--- config.mk ---
export PLATFORM = asap7
export DESIGN_NAME = id_issue_buffer
export DESIGN_NICKNAME = d
export VERILOG_FILES = /design/src/rtl/id_issue_buffer.sv
export SDC_FILE = /design/constraint.sdc
export NUM_CORES = 1
export LEC_CHECK = 0
export ABC_AREA = 1
export BUFFER_PORTS_ARGS = -buffer_cell BUFx2_ASAP7_75t_R
export CAP_MARGIN = 40
export CORE_MARGIN = 1
export CORE_UTILIZATION = 30
export CORNER = TC
export CTS_CLUSTER_DIAMETER = 10
export DETAILED_ROUTE_END_ITERATION = 7
export PLACE_DENSITY = 0.6
export SYNTH_ARGS = -nofsm -noshare
export SYNTH_HDL_FRONTEND = slang
export SYNTH_SLANG_ARGS = --single-unit
--- constraint.sdc ---
# times in ps, capacitances in fF
create_clock -name clk_i -period 340 [get_ports clk_i]
set_input_delay 68 -clock clk_i [delete_from_list [all_inputs] [get_ports clk_i]]
set_output_delay 68 -clock clk_i [all_outputs]
set_load 2 [all_outputs]
--- src/rtl/id_issue_buffer.sv ---
// Decode-to-issue FIFO: holds decoded instructions between ID and issue, with a
// throttle that keeps at most one control-flow instruction buffered at a time.

package config_pkg;
    typedef struct packed {
        logic [31:0] nr_commit_ports;
        logic [31:0] xlen;
    } cva6_cfg_t;

    localparam cva6_cfg_t cva6_cfg_empty = '0;
endpackage

module id_issue_buffer #(
    parameter config_pkg::cva6_cfg_t CVA6Cfg = config_pkg::cva6_cfg_empty,
    parameter type scoreboard_entry_t = logic,
    parameter int unsigned DEPTH = 2
) (
    input  logic                       clk_i,
    input  logic                       rst_i,
    input  logic                       flush_i,
    input  logic                       in_valid_i,
    output logic                       in_ready_o,
    input  scoreboard_entry_t          in_sbe_i,
    input  logic [31:0]                in_orig_instr_i,
    input  logic                       in_is_ctrl_flow_i,
    output logic                       out_valid_o,
    input  logic                       out_ack_i,
    output scoreboard_entry_t          out_sbe_o,
    output logic [31:0]                out_orig_instr_o,
    output logic                       out_is_ctrl_flow_o,
    output logic [$clog2(DEPTH):0]     count_o
);

    localparam int unsigned PTR_W = $clog2(DEPTH);
    localparam int unsigned CNT_W = PTR_W + 1;

    if (DEPTH < 2 || DEPTH > 8 || (DEPTH & (DEPTH - 1)) != 0) begin : g_bad_depth
        $error("id_issue_buffer: DEPTH must be a power of two in 2..8");
    end

    scoreboard_entry_t sbe_q   [DEPTH];
    scoreboard_entry_t sbe_d   [DEPTH];
    logic [31:0]       instr_q [DEPTH];
    logic [31:0]       instr_d [DEPTH];
    logic              cf_q    [DEPTH];
    logic              cf_d    [DEPTH];

    logic [PTR_W-1:0]  wr_ptr_q, wr_ptr_d;
    logic [PTR_W-1:0]  rd_ptr_q, rd_ptr_d;
    logic [CNT_W-1:0]  count_q, count_d;
    logic              cf_cnt_q, cf_cnt_d;

    logic              push;
    logic              pop;
    logic              space;
    logic              cf_pending;
    logic              cf_block;

    // Head is read straight out of storage; nothing registered on the output side.
    assign out_sbe_o          = sbe_q[rd_ptr_q];
    assign out_orig_instr_o   = instr_q[rd_ptr_q];
    assign out_is_ctrl_flow_o = cf_q[rd_ptr_q];
    assign count_o            = count_q;

    assign out_valid_o = (count_q != '0) & ~flush_i;
    assign pop         = out_valid_o & out_ack_i;
    assign space       = (count_q < CNT_W'(DEPTH)) | pop;

    // A branch leaving this cycle frees the single control-flow slot for the incoming one.
    assign cf_pending  = cf_cnt_q & ~(pop & out_is_ctrl_flow_o);
    assign cf_block    = in_is_ctrl_flow_i & cf_pending;
    assign in_ready_o  = space & ~cf_block & ~flush_i;
    assign push        = in_valid_i & in_ready_o;

    always_comb begin
        wr_ptr_d = wr_ptr_q;
        rd_ptr_d = rd_ptr_q;
        count_d  = count_q;
        cf_cnt_d = cf_cnt_q;
        if (flush_i) begin
            wr_ptr_d = '0;
            rd_ptr_d = '0;
            count_d  = '0;
            cf_cnt_d = 1'b0;
        end else begin
            if (push) begin
                wr_ptr_d = wr_ptr_q + PTR_W'(1);
            end
            if (pop) begin
                rd_ptr_d = rd_ptr_q + PTR_W'(1);
            end
            count_d  = count_q + CNT_W'(push) - CNT_W'(pop);
            cf_cnt_d = cf_pending | (push & in_is_ctrl_flow_i);
        end
    end

    always_comb begin
        sbe_d   = sbe_q;
        instr_d = instr_q;
        cf_d    = cf_q;
        if (push) begin
            sbe_d[wr_ptr_q]   = in_sbe_i;
            instr_d[wr_ptr_q] = in_orig_instr_i;
            cf_d[wr_ptr_q]    = in_is_ctrl_flow_i;
        end
    end

    always_ff @(posedge clk_i or posedge rst_i) begin
        if (rst_i) begin
            wr_ptr_q <= '0;
            rd_ptr_q <= '0;
            count_q  <= '0;
            cf_cnt_q <= 1'b0;
        end else begin
            wr_ptr_q <= wr_ptr_d;
            rd_ptr_q <= rd_ptr_d;
            count_q  <= count_d;
            cf_cnt_q <= cf_cnt_d;
        end
    end

    // Storage is cleared on reset so the head outputs read as zero while rst_i is high.
    always_ff @(posedge clk_i or posedge rst_i) begin
        if (rst_i) begin
            for (int i = 0; i < DEPTH; i++) begin
                sbe_q[i]   <= '0;
                instr_q[i] <= '0;
                cf_q[i]    <= 1'b0;
            end
        end else begin
            sbe_q   <= sbe_d;
            instr_q <= instr_d;
            cf_q    <= cf_d;
        end
    end

endmodule

==> results of run 1 <==
-- metal layers --
metal / global-route usage [%] / up-vias / part of all wire, %
M6: 0 / 0 / 0
M3: 11.6 / 169 / 47
M7: 0 / - / 0
M1: - / 1374 / -
M2: 13.1 / 2017 / 39
M5: 3.03 / 0 / 5.4
M4: 2.18 / 55 / 8.0
-- logic make-up after synthesis --
family / count (synthesis)
AO/OA/AOI/OAI: 116
buffers and inverters: 44
other: 1
flip-flops: 73
XOR/XNOR: 1
AND/OR/NAND/NOR: 116
-- placed cells by master, fill, tap and decap left out --
cell and n:
AND2x2 25, AND3x1 11, AO21x1 25, AOI211x1 1
AOI21x1 29, BUFx10 5, BUFx12f 1, BUFx2 71
BUFx3 12, BUFx4 9, BUFx4f 2, BUFx6f 2
BUFx8 4, DFFASRHQNx1 73, INVx1 20, INVx2 1
INVx4 1, INVx5 1, INVx6 1, NAND2x1 60
NAND2x2 5, NOR2x1 12, NOR2x2 1, NOR3x1 2
OA21x2 57, OAI21x1 4, TIEHIx1 73, XOR2x2 1
-- power by group through the flow --
stage,combinational (mW),sequential [mW],clock (mW)
floorplan,0.222,0.368,0
global placement,0.281,0.372,0
detailed placement,0.282,0.373,0
CTS,0.290,0.366,0.197
global route,0.306,0.369,0.206
finish,0.290,0.366,0.194
-- area by class of cell --
type | instances | area, µm² | share of cell area [%]
sequential | 73 | 27.7 | 41.0
multi-input combinational | 233 | 22.8 | 33.9
timing repair buffer | 92 | 7.83 | 11.6
tie | 73 | 3.19 | 4.73
tap | 98 | 2.86 | 4.24
clock buffer | 14 | 1.82 | 2.70
inverter | 22 | 1.04 | 1.53
clock inverter | 2 | 0.204 | 0.303
-- worst min path at each step --
stage / from / endpoint / slack (ps) / cells past startpoint
final: rst_i / instr_q[52]$_DFFE_PP0P_ / 24 / 2
after global routing: in_orig_instr_i[8] / instr_q[8]$_DFFE_PP0P_ / 19 / 2
after CTS: in_orig_instr_i[5] / instr_q[5]$_DFFE_PP0P_ / 22 / 2
after detailed placement: instr_q[60]$_DFFE_PP0P_ / instr_q[60]$_DFFE_PP0P_ / 69 / 2
after global placement: instr_q[50]$_DFFE_PP0P_ / instr_q[50]$_DFFE_PP0P_ / 69 / 2
after floorplan: instr_q[55]$_DFFE_PP0P_ / instr_q[55]$_DFFE_PP0P_ / 67 / 2
-- registers in the layout, summed over array words and instances, names as in the netlist --
register,flops
count_o,2
rd_ptr_q,1
sbe_q,2
wr_ptr_q,1
instr_q,64
cf_cnt_q,1
cf_q,2
-- metrics by stage --
stage               power, mW  setup WS [ps]
floorplan               0.591           48.8
global placement        0.652           30.8
detailed placement      0.655           26.4
CTS                     0.853        -0.0339
global route            0.881          -6.94
finish                  0.849           2.97
-- what timing repair did --
item / CTS / global route
setup endpoints to repair: 25 / 43
resized for setup: 7 / 10
setup buffers: 5 / 1
pin swaps: 1 / 2
gates cloned: 1 / 0
==> results.md, run 1 <==
Yosys:
- In this run the cell area of the synthesized design comes to approximately 53 µm².
- The largest family of logic cells by synthesized area is compound AO/OA/AOI/OAI gates.
- Sorting the synthesized cells by how often they occur yields DFFASRHQNx1 (73), NAND2x1 (61), OA21x2 (57).
- The post-synthesis share of cell area spent on full adders, half adders and majority gates is 0%.
- Of the total synthesized cell area, the portion taken by XOR and XNOR cells is less than 1%.
- The most used flip-flop cell after synthesis is DFFASRHQNx1.
- The synthesized design devotes to its leading area cell type about half of total area.
- By area the synthesized netlist is led by DFFASRHQNx1 (52%), OA21x2 (11%), NAND2x1 (10%), AOI21x1 (6.3%), AND2x2 (4.1%).
- The number of distinct library cell variants in the gate-level netlist after synthesis is 21.
- The synthesized netlist devotes between 20% and 30% of its cell area to compound gates.
- The synthesized flop and latch total is between 70 and 80.
- The average cell area after synthesis is between 0.15 and 0.2 µm².
- The number of warnings printed during yosys synthesis is 1.
- The synthesized netlist devotes around a fifth of its cell area to simple gates.
- The cell type contributing the most total cell area after synthesis is DFFASRHQNx1.
- The share of flip-flops with an asynchronous set or reset after synthesis is between 90% and 100%.
- The post-synthesis cell count is approximately 350.
- The most frequent cell after synthesis is DFFASRHQNx1.
- For this run, the register share of the synthesized area comes to approximately half.

Worst setup path:
- In this run the worst setup path begins at rd_ptr_q$_DFFE_PP0P_.
- The category of the critical setup timing path is reg2reg.
- The worst register-to-register path ends at instr_q[30]$_DFFE_PP0P_.
- The data required time at the worst endpoint is 386 ps.
- STA classifies the critical path startpoint as a register.
- Among the stages of the critical path, the cell type that occurs most often is OAI21x1.
- Across all register-to-register paths, the minimum setup slack is a little under 3 ps.
- The count of cells along the worst register-to-register path is 9.
- The number of stages on the worst setup path is 9.
- The signal on the critical path passes through BUFx10, BUFx6f, OAI21x1, OAI21x1, OAI21x1, NOR2x2, NAND2x2, BUFx12f, OA21x2.
- The arrival time of the worst setup path is between 300 and 400 ps.
- The critical path capture point is instr_q[30]$_DFFE_PP0P_.
- On the worst path, the slowest cell contributes a delay of around 78 ps.
- Of all nets on the critical path, the largest fanout is 50.
- The slowest library cell on the worst path is DFFASRHQNx1.
- The buffers plus inverters on the worst setup path is 3.
- Grouping stages by cell kind, the critical path spends the most delay in buffers and inverters.
- The startpoint identified for the worst register-to-register timing path is rd_ptr_q$_DFFE_PP0P_.
- The kind of end point of the critical path is a register.

Timing:
- The tightest slew margin relative to the limit is slightly below 60%.
- The number of pins exceeding their max-slew limit in the final report was 0.
- For the pin with the worst max-slew slack, the measured transition is 132 ps.
- The post-route clock period utilization is 99.1%.
- Across all hold checks on the routed design, the worst slack comes to between 20 and 25 ps.
- The total negative slack for setup checks is 0 ps.
- The number of failing hold endpoints at the final stage is 0.
- Setup repair after global routing could not meet its margin everywhere.
- Based on the critical path, the design can be clocked at up to just under 3000 MHz.
- The maximum clock skew at final layout is roughly 3.8 ps.
- The number of setup violations in the final report is 0.
- The clock period could shrink to between 300 and 400 ps.

Die:
- The y dimension of the die is between 15 and 20 µm.
- The floorplan step set the die width to between 15 and 20 µm.
- The initial utilization of the core area, before any placement, comes to 30.4%.
- In this run the core area contains 49 standard-cell rows.
- The die covers around 240 µm².
- The placeable core region is approximately 180 µm².
- The total I/O pin count is 77.

Clocking:
- At the later pin of the worst-skew pair, clock insertion delay measures around 63 ps.
- The clock-pin slew reported for the worst setup and hold paths after clock tree synthesis is around 23 ps.
- No sink is reached through more buffers than the 2 on the longest clock path.
- The number of hold buffers added after CTS is 0.
- The number of clock buffers added by TritonCTS is 9.
- CTS saw between 70 and 80 sinks.
- The root buffer selected by CTS is BUFx4.
- The H-tree was split into 3 levels.
- The TritonCTS clock tree is done.

Status:
- The run finished with clean final reports.

Pwr:
- Per report_power, the sequential group accounts for 43.1% of the total.
- Combinational logic burns ~34% of the power.
- In this run the power spent charging and discharging nets is about 0.27 mW.
- The worst-case IR drop observed on VDD is 2.68 mV.
- The share of power burned in the clock network is around 23%.
- Dividing total power by cell area gives a power density of about 13000 nW/µm².
- Internal power comes to ~0.58 mW.
- In this run switching power makes up around a third of total power.
- The leakage dissipation is 46.4 nW.

Place:
- The final weighted congestion of routability-driven global placement is about 0.52.
- In this run, placement finished with an instance count of a little under 600.
- Detailed placement ended at an HPWL of about 730 µm.
- During placement, the flow inserted port buffers numbering between 70 and 80.
- After detailed placement, the total cell area comes to about 64 µm².

Worst hold path:
- The classification of the worst-slack hold path is in2async.

Layout:
- Summing all non-filler instances in the final layout gives an area of ~67 µm².
- The share of layout cells above drive strength 1 is between 30% and 40%.
- The antenna cell count is 0.
- The post-layout instance count excluding filler cells is approximately 610.
- Once layout is complete, the utilization of the core stands at 38.4%.
- At the end of the flow, the number of nets in the layout was 543.
- The number of filler instances in the final layout is about 900.
- Relative to the synthesized area, the layout overhead comes to 26.2%.

Detailed routing:
- The wire length per cell is 1.81 µm.
- The number of nets with antenna violations after routing is 0.
- Summing over every cut layer, the via total after detailed routing is between 3000 and 4000.
- The length of the first detailed-routing pass in iterations is 3.
- The count of unresolved DRC violations after routing is 0.
- The M2 wire length is between 400 and 500 µm.
- For this block, the routed nets add up to around 1100 µm of wire.
- The routed length on M3 is about 520 µm.
- Dividing the detail-routed via count by the number of cells gives between 5 and 6.
- The violation count after the first detailed-route iteration is between 70 and 80.
- Wire segments on M4 add up to roughly 88 µm in the final route.

GRT:
- The first global-routing pass estimated between 1500 and 2000 µm of wire.
- The number of global-route vias before repair is ~3600.
- The global router's overall resource usage is just over 6%.
- The overall overflow remaining after global route is 0.
- The largest net degree at the start of global routing is 51.

Job:
- The max-capacitance violation count is 0.
No activity file was read; power rests on OpenSTA's default activity.
==> inputs of run 2 (changes only) <==
- clock period: 340 -> 430 ps (I/O delays scaled with it)
==> results.md, run 2 (synthesis gave the netlist of run 1 again) <==
Timing:
- The maximum clock skew at final layout was 3.53 ps (was 3.85 ps).
- The number of setup violations in the final report is 0 (unchanged).
- The final critical path takes up between 80% and 90% of the cycle.
- The tightest slew margin relative to the limit is 59.7% (was 58.6%).
- The worst hold slack is 44.3 ps (was 23.8 ps).
- Based on the critical path, the design can be clocked at up to 2640 MHz.
- The total negative slack for setup checks is 0 ps (unchanged).
- The minimum setup slack in the final design is 50.9 ps (was 2.97 ps).
- The number of pins exceeding their max-slew limit in the final report is 0 (unchanged).
- The number of failing hold endpoints at the final stage came to 0 (unchanged).
- Unrepaired setup endpoints after global routing: false (was true).
- The slew at the pin closest to its max-slew limit is 129 ps (was 132 ps).
- For the finished layout, the period the worst path requires is approximately 380 ps.

Pwr:
- The combinational power share was 33.5% (was 34.1%).
- The overall power of the completed layout is 0.654 mW (was 0.849 mW).
- The share of power burned in the clock network is 22.1% (was 22.8%).
- The switching power is 0.209 mW (was 0.272 mW).
- The internal power component is 0.444 mW (was 0.577 mW).
- The part of the power in registers is 44.5% (was 43.1%).
- The worst-case vdd ir drop is 2.09 mV (was 2.68 mV).
- The fraction of power spent switching nets is 32.0% (about the same).
- The leakage dissipation came to 43.5 nW (was 46.4 nW).
- The total power per unit cell area is 9910 nW/µm² (was 12600 nW/µm²).

Worst hold path:
- Along the worst hold path, the cell count comes to 2.
- The classification of the worst-slack hold path is in2reg (was in2async).

Place:
- The post-placement cell count is 583 (was 585).
- The final weighted congestion of routability-driven global placement is 0.511 (was 0.522).
- The number of port buffers is 76 (unchanged).
- The HPWL after detailed placement came to 732 µm (was 734 µm).
- The post-place setup slack came to 57.5 ps (was 26.4 ps).
- The total placed instance area is 64.1 µm² (was 64.3 µm²).

Layout:
- The area added between synthesis and finish was 23.3% (was 26.2%).
- The antenna cell count was 0 (unchanged).
- The end-of-flow core utilization is 37.5% (was 38.4%).
- The share of layout cells above drive strength 1 was 37.8% (was 39.1%).
- The flip-flop count of the largest register after layout is 64 (unchanged).
- The cell area after layout is 65.9 µm² (was 67.4 µm²).
- Leading cell types in the layout, fill and taps excluded: BUFx2 (77), DFFASRHQNx1 (73), TIEHIx1 (73), NAND2x1 (61), OA21x2 (57) (was DFFASRHQNx1 (73), TIEHIx1 (73), BUFx2 (71), NAND2x1 (60), OA21x2 (57)).
- The commonest non-fill, non-tap cell in the layout is BUFx2.
- The post-layout instance count excluding filler cells is 598 (was 607).
- The number of filler instances in the final layout is 889 (was 886).
- The most flop-heavy register is instr_q (unchanged).
- The net count of the finished layout is 535 (was 543).

GRT:
- The largest net degree at the start of global routing came to 74 (was 51).
- The global router's overall resource usage is 6.00% (was 6.08%).
- The overall overflow remaining after global route is 0 (unchanged).
- The wire length of the first global-routing pass is 1760 µm (was 1790 µm).
- The number of global-route vias before repair was 3581 (was 3631).

Worst setup path:
- The data required time at the worst endpoint is 344 ps (was 386 ps).
- The kind of start point of the critical path is a register (unchanged).
- The arrival time of the worst setup path is 293 ps (was 383 ps).
- The critical path's largest stage delay came to 92 ps (was 78 ps).
- The kind of end point of the critical path is an output port (was register).
- The category of the critical setup timing path is reg2out (was reg2reg).
- The count of cells along the worst register-to-register path was 9 (unchanged).
- The slowest library cell on the worst path is DFFASRHQNx1 (unchanged).
- Crit-path cells: INVx4, BUFx3, AOI21x1, BUFx2 (was BUFx10, BUFx6f, OAI21x1, OAI21x1, OAI21x1, NOR2x2, NAND2x2, BUFx12f, OA21x2).
- The critical-path maximum fanout came to 25 (was 50).

Detailed routing:
- The overall via count from detail_route is 3551 (was 3615).
- The average vias per placed instance came to 5.94 (was 5.96).
- The total wirelength of the detailed-routed design came to 1090 µm (was 1100 µm).
- The length of the first detailed-routing pass in iterations is 3 (unchanged).
- The violation count after the first detailed-route iteration came to 81 (was 73).
- The number of nets with antenna violations after routing is 0 (unchanged).
- The count of unresolved DRC violations after routing is 0 (unchanged).
- The wire length per cell is 1.82 µm (was 1.81 µm).

Clocking:
- The number of resized instances in the post-cts repair step is 0 (was 7).
- The CTS buffer count is 9 (unchanged).
- The post-CTS repair timing setup buffer count is 0 (was 5).
- The clock-pin slew reported for the worst setup and hold paths after clock tree synthesis is 24 ps (was 23 ps).
- The root buffer selected by CTS is BUFx4 (unchanged).
- The CTS H-tree depth was 3 (unchanged).
- The clock latency on the worst-skew pair was 62 ps (was 63 ps).
- The number of hold buffers added after CTS came to 0 (unchanged).
- The maximum clock insertion buffer count is 2 (unchanged).
- The TritonCTS clock tree is done (unchanged).
- The number of sinks on the clock net is 73 (unchanged).

Status:
- Status: complete, no violations (unchanged).

Job:
- The max-capacitance violation count is 0 (unchanged).

Die:
- The y dimension of the die came to 15.3 µm (unchanged).
- The number of cell rows is 49 (unchanged).
- The total I/O pin count was 77 (unchanged).
- The placeable core region was 176 µm² (unchanged).
- The initial cell density of the core is 30.4% (unchanged).
- The die footprint is 236 µm² (unchanged).
- The floorplan die width is 15.3 µm (unchanged).
## run 2: final timing paths
check	start	to	slack, ps
hold reg to reg	instr_q[50]$_DFFE_PP0P_	instr_q[50]$_DFFE_PP0P_	68
max in group asynchronous	rst_i	wr_ptr_q$_DFFE_PP0P_	333
min in group asynchronous	rst_i	instr_q[21]$_DFFE_PP0P_	55
setup reg to reg	rd_ptr_q$_DFFE_PP0P_	sbe_q[0]$_DFFE_PP0P_	58
setup / recovery	rd_ptr_q$_DFFE_PP0P_	out_orig_instr_o[19]	51
hold / removal	in_orig_instr_i[7]	instr_q[7]$_DFFE_PP0P_	44
## run 2: area by class of cell
cell class	count	area, µm²	share of cell area (%)
Clock buffer	14	1.75	2.65
Tap cell	98	2.86	4.33
Inverter	22	1.02	1.55
Multi-Input combinational cell	233	22.8	34.5
Clock inverter	1	0.0729	0.111
Sequential cell	73	27.7	42.0
Timing Repair Buffer	84	6.59	10.0
Tie cell	73	3.19	4.84
## run 2: worst max-delay path, delay by kind of cell, from the launching register on
family / cells / cell delay [ps]
buffers and inverters: 3 / 104
DFF: 1 / 92
AOI/OAI and AO/OA: 1 / 26
## run 2: power groups by stage
| stage | sequential (mW) | clock, mW | combinational (mW) |
|---|---|---|---|
| 6_report | 0.291 | 0.144 | 0.219 |
| 5_1_grt | 0.294 | 0.155 | 0.232 |
| 4_1_cts | 0.291 | 0.148 | 0.221 |
| 3_5_place_dp | 0.296 | 0 | 0.220 |
| 3_3_place_gp | 0.295 | 0 | 0.219 |
| 2_1_floorplan | 0.291 | 0 | 0.176 |
## run 2: routing by layer
metal	global-route usage (%)	wire length, µm
M7	0	0
M6	0	0
M5	2.87	56
M4	2.04	74
M3	11.5	526
M2	13.2	429
==> inputs of run 3 (changes only) <==
- BUFFER_PORTS_ARGS: -buffer_cell BUFx2_ASAP7_75t_R -> not set
- DONT_BUFFER_PORTS: not set -> 1
- PLACE_DENSITY: 0.6 -> 0.56
==> results.md, run 3 (synthesis gave the netlist of run 1 again) <==
Worst setup path:
- The kind of start point of the critical path is a register (unchanged).
- The count of cells along the worst register-to-register path came to 9 (unchanged).
- The reg-to-reg endpoint is instr_q[22]$_DFFE_PP0P_ (was sbe_q[0]$_DFFE_PP0P_).
- The launch point of the worst reg-to-reg path is count_o[1]$_DFF_PP0_ (was rd_ptr_q$_DFFE_PP0P_).
- The data required time at the worst endpoint is 344 ps (about the same).
- The critical-path maximum fanout was 27 (was 25).
- The internal reg-to-reg setup slack is 54 ps (was 58 ps).
- The kind of end point of the critical path is an output port (unchanged).
- The arrival time of the worst setup path is 313 ps (was 293 ps).
- The category of the critical setup timing path is reg2out (unchanged).

Layout:
- The end-of-flow core utilization is 34.3% (was 37.5%).
- The post-layout instance count excluding filler cells came to 524 (was 598).
- The flip-flop count of the largest register after layout was 64 (unchanged).
- Leading cell types in the layout, fill and taps excluded: DFFASRHQNx1 (73), TIEHIx1 (73), NAND2x1 (61), OA21x2 (57), AOI21x1 (29) (was BUFx2 (77), DFFASRHQNx1 (73), TIEHIx1 (73), NAND2x1 (61), OA21x2 (57)).
- The net count of the finished layout is 460 (was 535).
- The number of filler instances in the final layout is 838 (was 889).
- The most flop-heavy register was instr_q (unchanged).
- The antenna cell count is 0 (unchanged).
- The area added between synthesis and finish is 12.8% (was 23.3%).
- The share of layout cells above drive strength 1 came to 27.0% (was 37.8%).

Detailed routing:
- The wire length per cell was 2.01 µm (was 1.82 µm).
- The average vias per placed instance is 6.19 (was 5.94).
- The routed length on M4 is 109 µm (was 74 µm).
- The violation count after the first detailed-route iteration was 87 (was 81).
- The length of the first detailed-routing pass in iterations was 3 (unchanged).
- The M2 wire length is 407 µm (was 429 µm).
- The overall via count from detail_route was 3245 (was 3551).
- The total wirelength of the detailed-routed design is 1050 µm (was 1090 µm).
- The count of unresolved DRC violations after routing is 0 (unchanged).
- The number of nets with antenna violations after routing was 0 (unchanged).
- The routed length on M3 is 469 µm (was 526 µm).

Status:
- Status: complete, no violations (unchanged).

Die:
- The total I/O pin count is 77 (unchanged).
- The floorplan die width is 15.3 µm (unchanged).
- The initial cell density of the core is 30.4% (unchanged).
- The y dimension of the die is 15.3 µm (unchanged).
- The die footprint is 236 µm² (unchanged).
- The number of cell rows is 49 (unchanged).
- The placeable core region was 176 µm² (unchanged).

Pwr:
- The fraction of power spent switching nets is 32.8% (was 32.0%).
- The worst-case vdd ir drop is 1.90 mV (was 2.09 mV).
- The combinational power share is 30.3% (was 33.5%).
- The share of power burned in the clock network is 22.9% (was 22.1%).
- The internal power component came to 0.415 mW (was 0.444 mW).
- The total power per unit cell area is 10200 nW/µm² (was 9910 nW/µm²).
- The switching power is 0.203 mW (was 0.209 mW).
- The leakage dissipation came to 37.5 nW (was 43.5 nW).
- The part of the power in registers is 46.8% (was 44.5%).

Timing:
- The post-route clock period utilization is 92.9% (was 88.2%).
- The final period demand of the worst path is 399 ps (was 379 ps).
- The number of failing hold endpoints at the final stage is 0 (unchanged).
- The total negative slack for setup checks came to 0 ps (unchanged).
- The slew at the pin closest to its max-slew limit is 164 ps (was 129 ps).
- Unrepaired setup endpoints after global routing: false (unchanged).
- The maximum clock skew at final layout is 4.78 ps (was 3.53 ps).
- The number of setup violations in the final report is 0 (unchanged).
- The number of pins exceeding their max-slew limit in the final report is 0 (unchanged).
- The fmax was 2500 MHz (was 2640 MHz).
- The tightest slew margin relative to the limit is 48.7% (was 59.7%).

GRT:
- The number of global-route vias before repair is 3163 (was 3581).
- The largest net degree at the start of global routing is 40 (was 74).
- The wire length of the first global-routing pass was 1660 µm (was 1760 µm).
- The overall overflow remaining after global route is 0 (unchanged).
- The global router's overall resource usage was 5.79% (was 6.00%).

Worst hold path:
- The classification of the worst-slack hold path is in2reg (unchanged).
- The startpoint of the worst hold path is in_orig_instr_i[6] (was in_orig_instr_i[7]).
- The terminating pin of the worst hold path is instr_q[6]$_DFFE_PP0P_ (was instr_q[7]$_DFFE_PP0P_).
- The cell depth of the worst min-delay path was 1 (was 2).

Clocking:
- The number of sinks on the clock net came to 73 (unchanged).
- The clock-pin slew reported for the worst setup and hold paths after clock tree synthesis is 25 ps (was 24 ps).
- The number of hold buffers added after CTS is 0 (unchanged).
- The CTS H-tree depth is 3 (unchanged).
- The root buffer selected by CTS is BUFx4 (unchanged).
- The clock latency on the worst-skew pair was 64 ps (was 62 ps).
- The CTS buffer count is 9 (unchanged).
- The TritonCTS clock tree is done (unchanged).
- The maximum clock insertion buffer count is 2 (unchanged).
- The post-CTS repair timing setup buffer count is 0 (unchanged).
- The number of resized instances in the post-cts repair step is 0 (unchanged).

Place:
- The final weighted congestion of routability-driven global placement is 0.545 (was 0.511).
- The HPWL after detailed placement is 725 µm (was 732 µm).
- The number of port buffers was 0 (was 76).
- The post-placement cell count is 508 (was 583).

Job:
- The max-capacitance violation count is 0 (unchanged).
## run 3: changes by cell type in the layout (fill, tap and decap cells not counted)
cell    before  now
INVx5        0    1
BUFx6f       4    3
BUFx3        3    6
BUFx8        2    1
INVx3        1    2
BUFx2       77    1
BUFx10       3    2
## run 3: power groups by stage
stage | sequential (mW) | combinational, mW | clock, mW
2_1_floorplan | 0.291 | 0.176 | 0
3_3_place_gp | 0.294 | 0.187 | 0
3_5_place_dp | 0.295 | 0.189 | 0
4_1_cts | 0.290 | 0.190 | 0.146
5_1_grt | 0.293 | 0.198 | 0.153
6_report | 0.289 | 0.187 | 0.142
## run 3: layout make-up
type                    count  area (µm²)  area share (%)
flip-flops and latches     73        27.7            45.9
multi-input cells         233        22.8            37.8
tie cells                  73        3.19            5.29
well taps                  98        2.86            4.74
clock buffers              13        1.57            2.61
inverters                  22        1.02            1.69
repair buffers              9       0.962            1.60
clock inverters             3       0.248           0.411
## run 3: worst max path at each step
| stage | startpoint | end | slack [ps] | depth (start not counted) |
|---|---|---|---|---|
| floorplan | count_o[1]$_DFF_PP0_ | instr_q[41]$_DFFE_PP0P_ | 139 | 9 |
| global placement | count_o[1]$_DFF_PP0_ | instr_q[15]$_DFFE_PP0P_ | 80 | 9 |
| detailed placement | count_o[1]$_DFF_PP0_ | instr_q[14]$_DFFE_PP0P_ | 74 | 9 |
| CTS | rd_ptr_q$_DFFE_PP0P_ | out_orig_instr_o[21] | 25 | 4 |
| global route | rd_ptr_q$_DFFE_PP0P_ | out_orig_instr_o[28] | 9 | 4 |
| finish | rd_ptr_q$_DFFE_PP0P_ | out_orig_instr_o[21] | 31 | 4 |
## run 3: through the flow
stage | setup WS, ps | cell area (µm²) | power (mW) | hold WS (ps)
after detailed placement | 73.9 | 58.5 | 0.484 | 69.1
after global routing | 8.60 | 60.3 | 0.644 | 17.2
after CTS | 25.1 | 60.3 | 0.625 | 21.2
after floorplan | 139 | 56.6 | 0.467 | 67.5
after global placement | 79.7 | 58.5 | 0.481 | 68.7
final | 30.5 | 60.3 | 0.618 | 24.9
## run 3: critical path, stage by stage (launching register included)
cell and delay (ps):
DFFASRHQNx1 76, BUFx3 51, INVx4 16, BUFx3 59, AOI21x1 34
## run 3: routing by layer
layer | global-route usage (%) | part of all wire (%) | up-vias
M1 | - | - | 1208
M2 | 12.3 | 39 | 1839
M7 | 0 | 0 | -
M6 | 0 | 0 | 0
M5 | 2.89 | 6.4 | 0
M4 | 2.90 | 10 | 54
M3 | 10.6 | 45 | 144
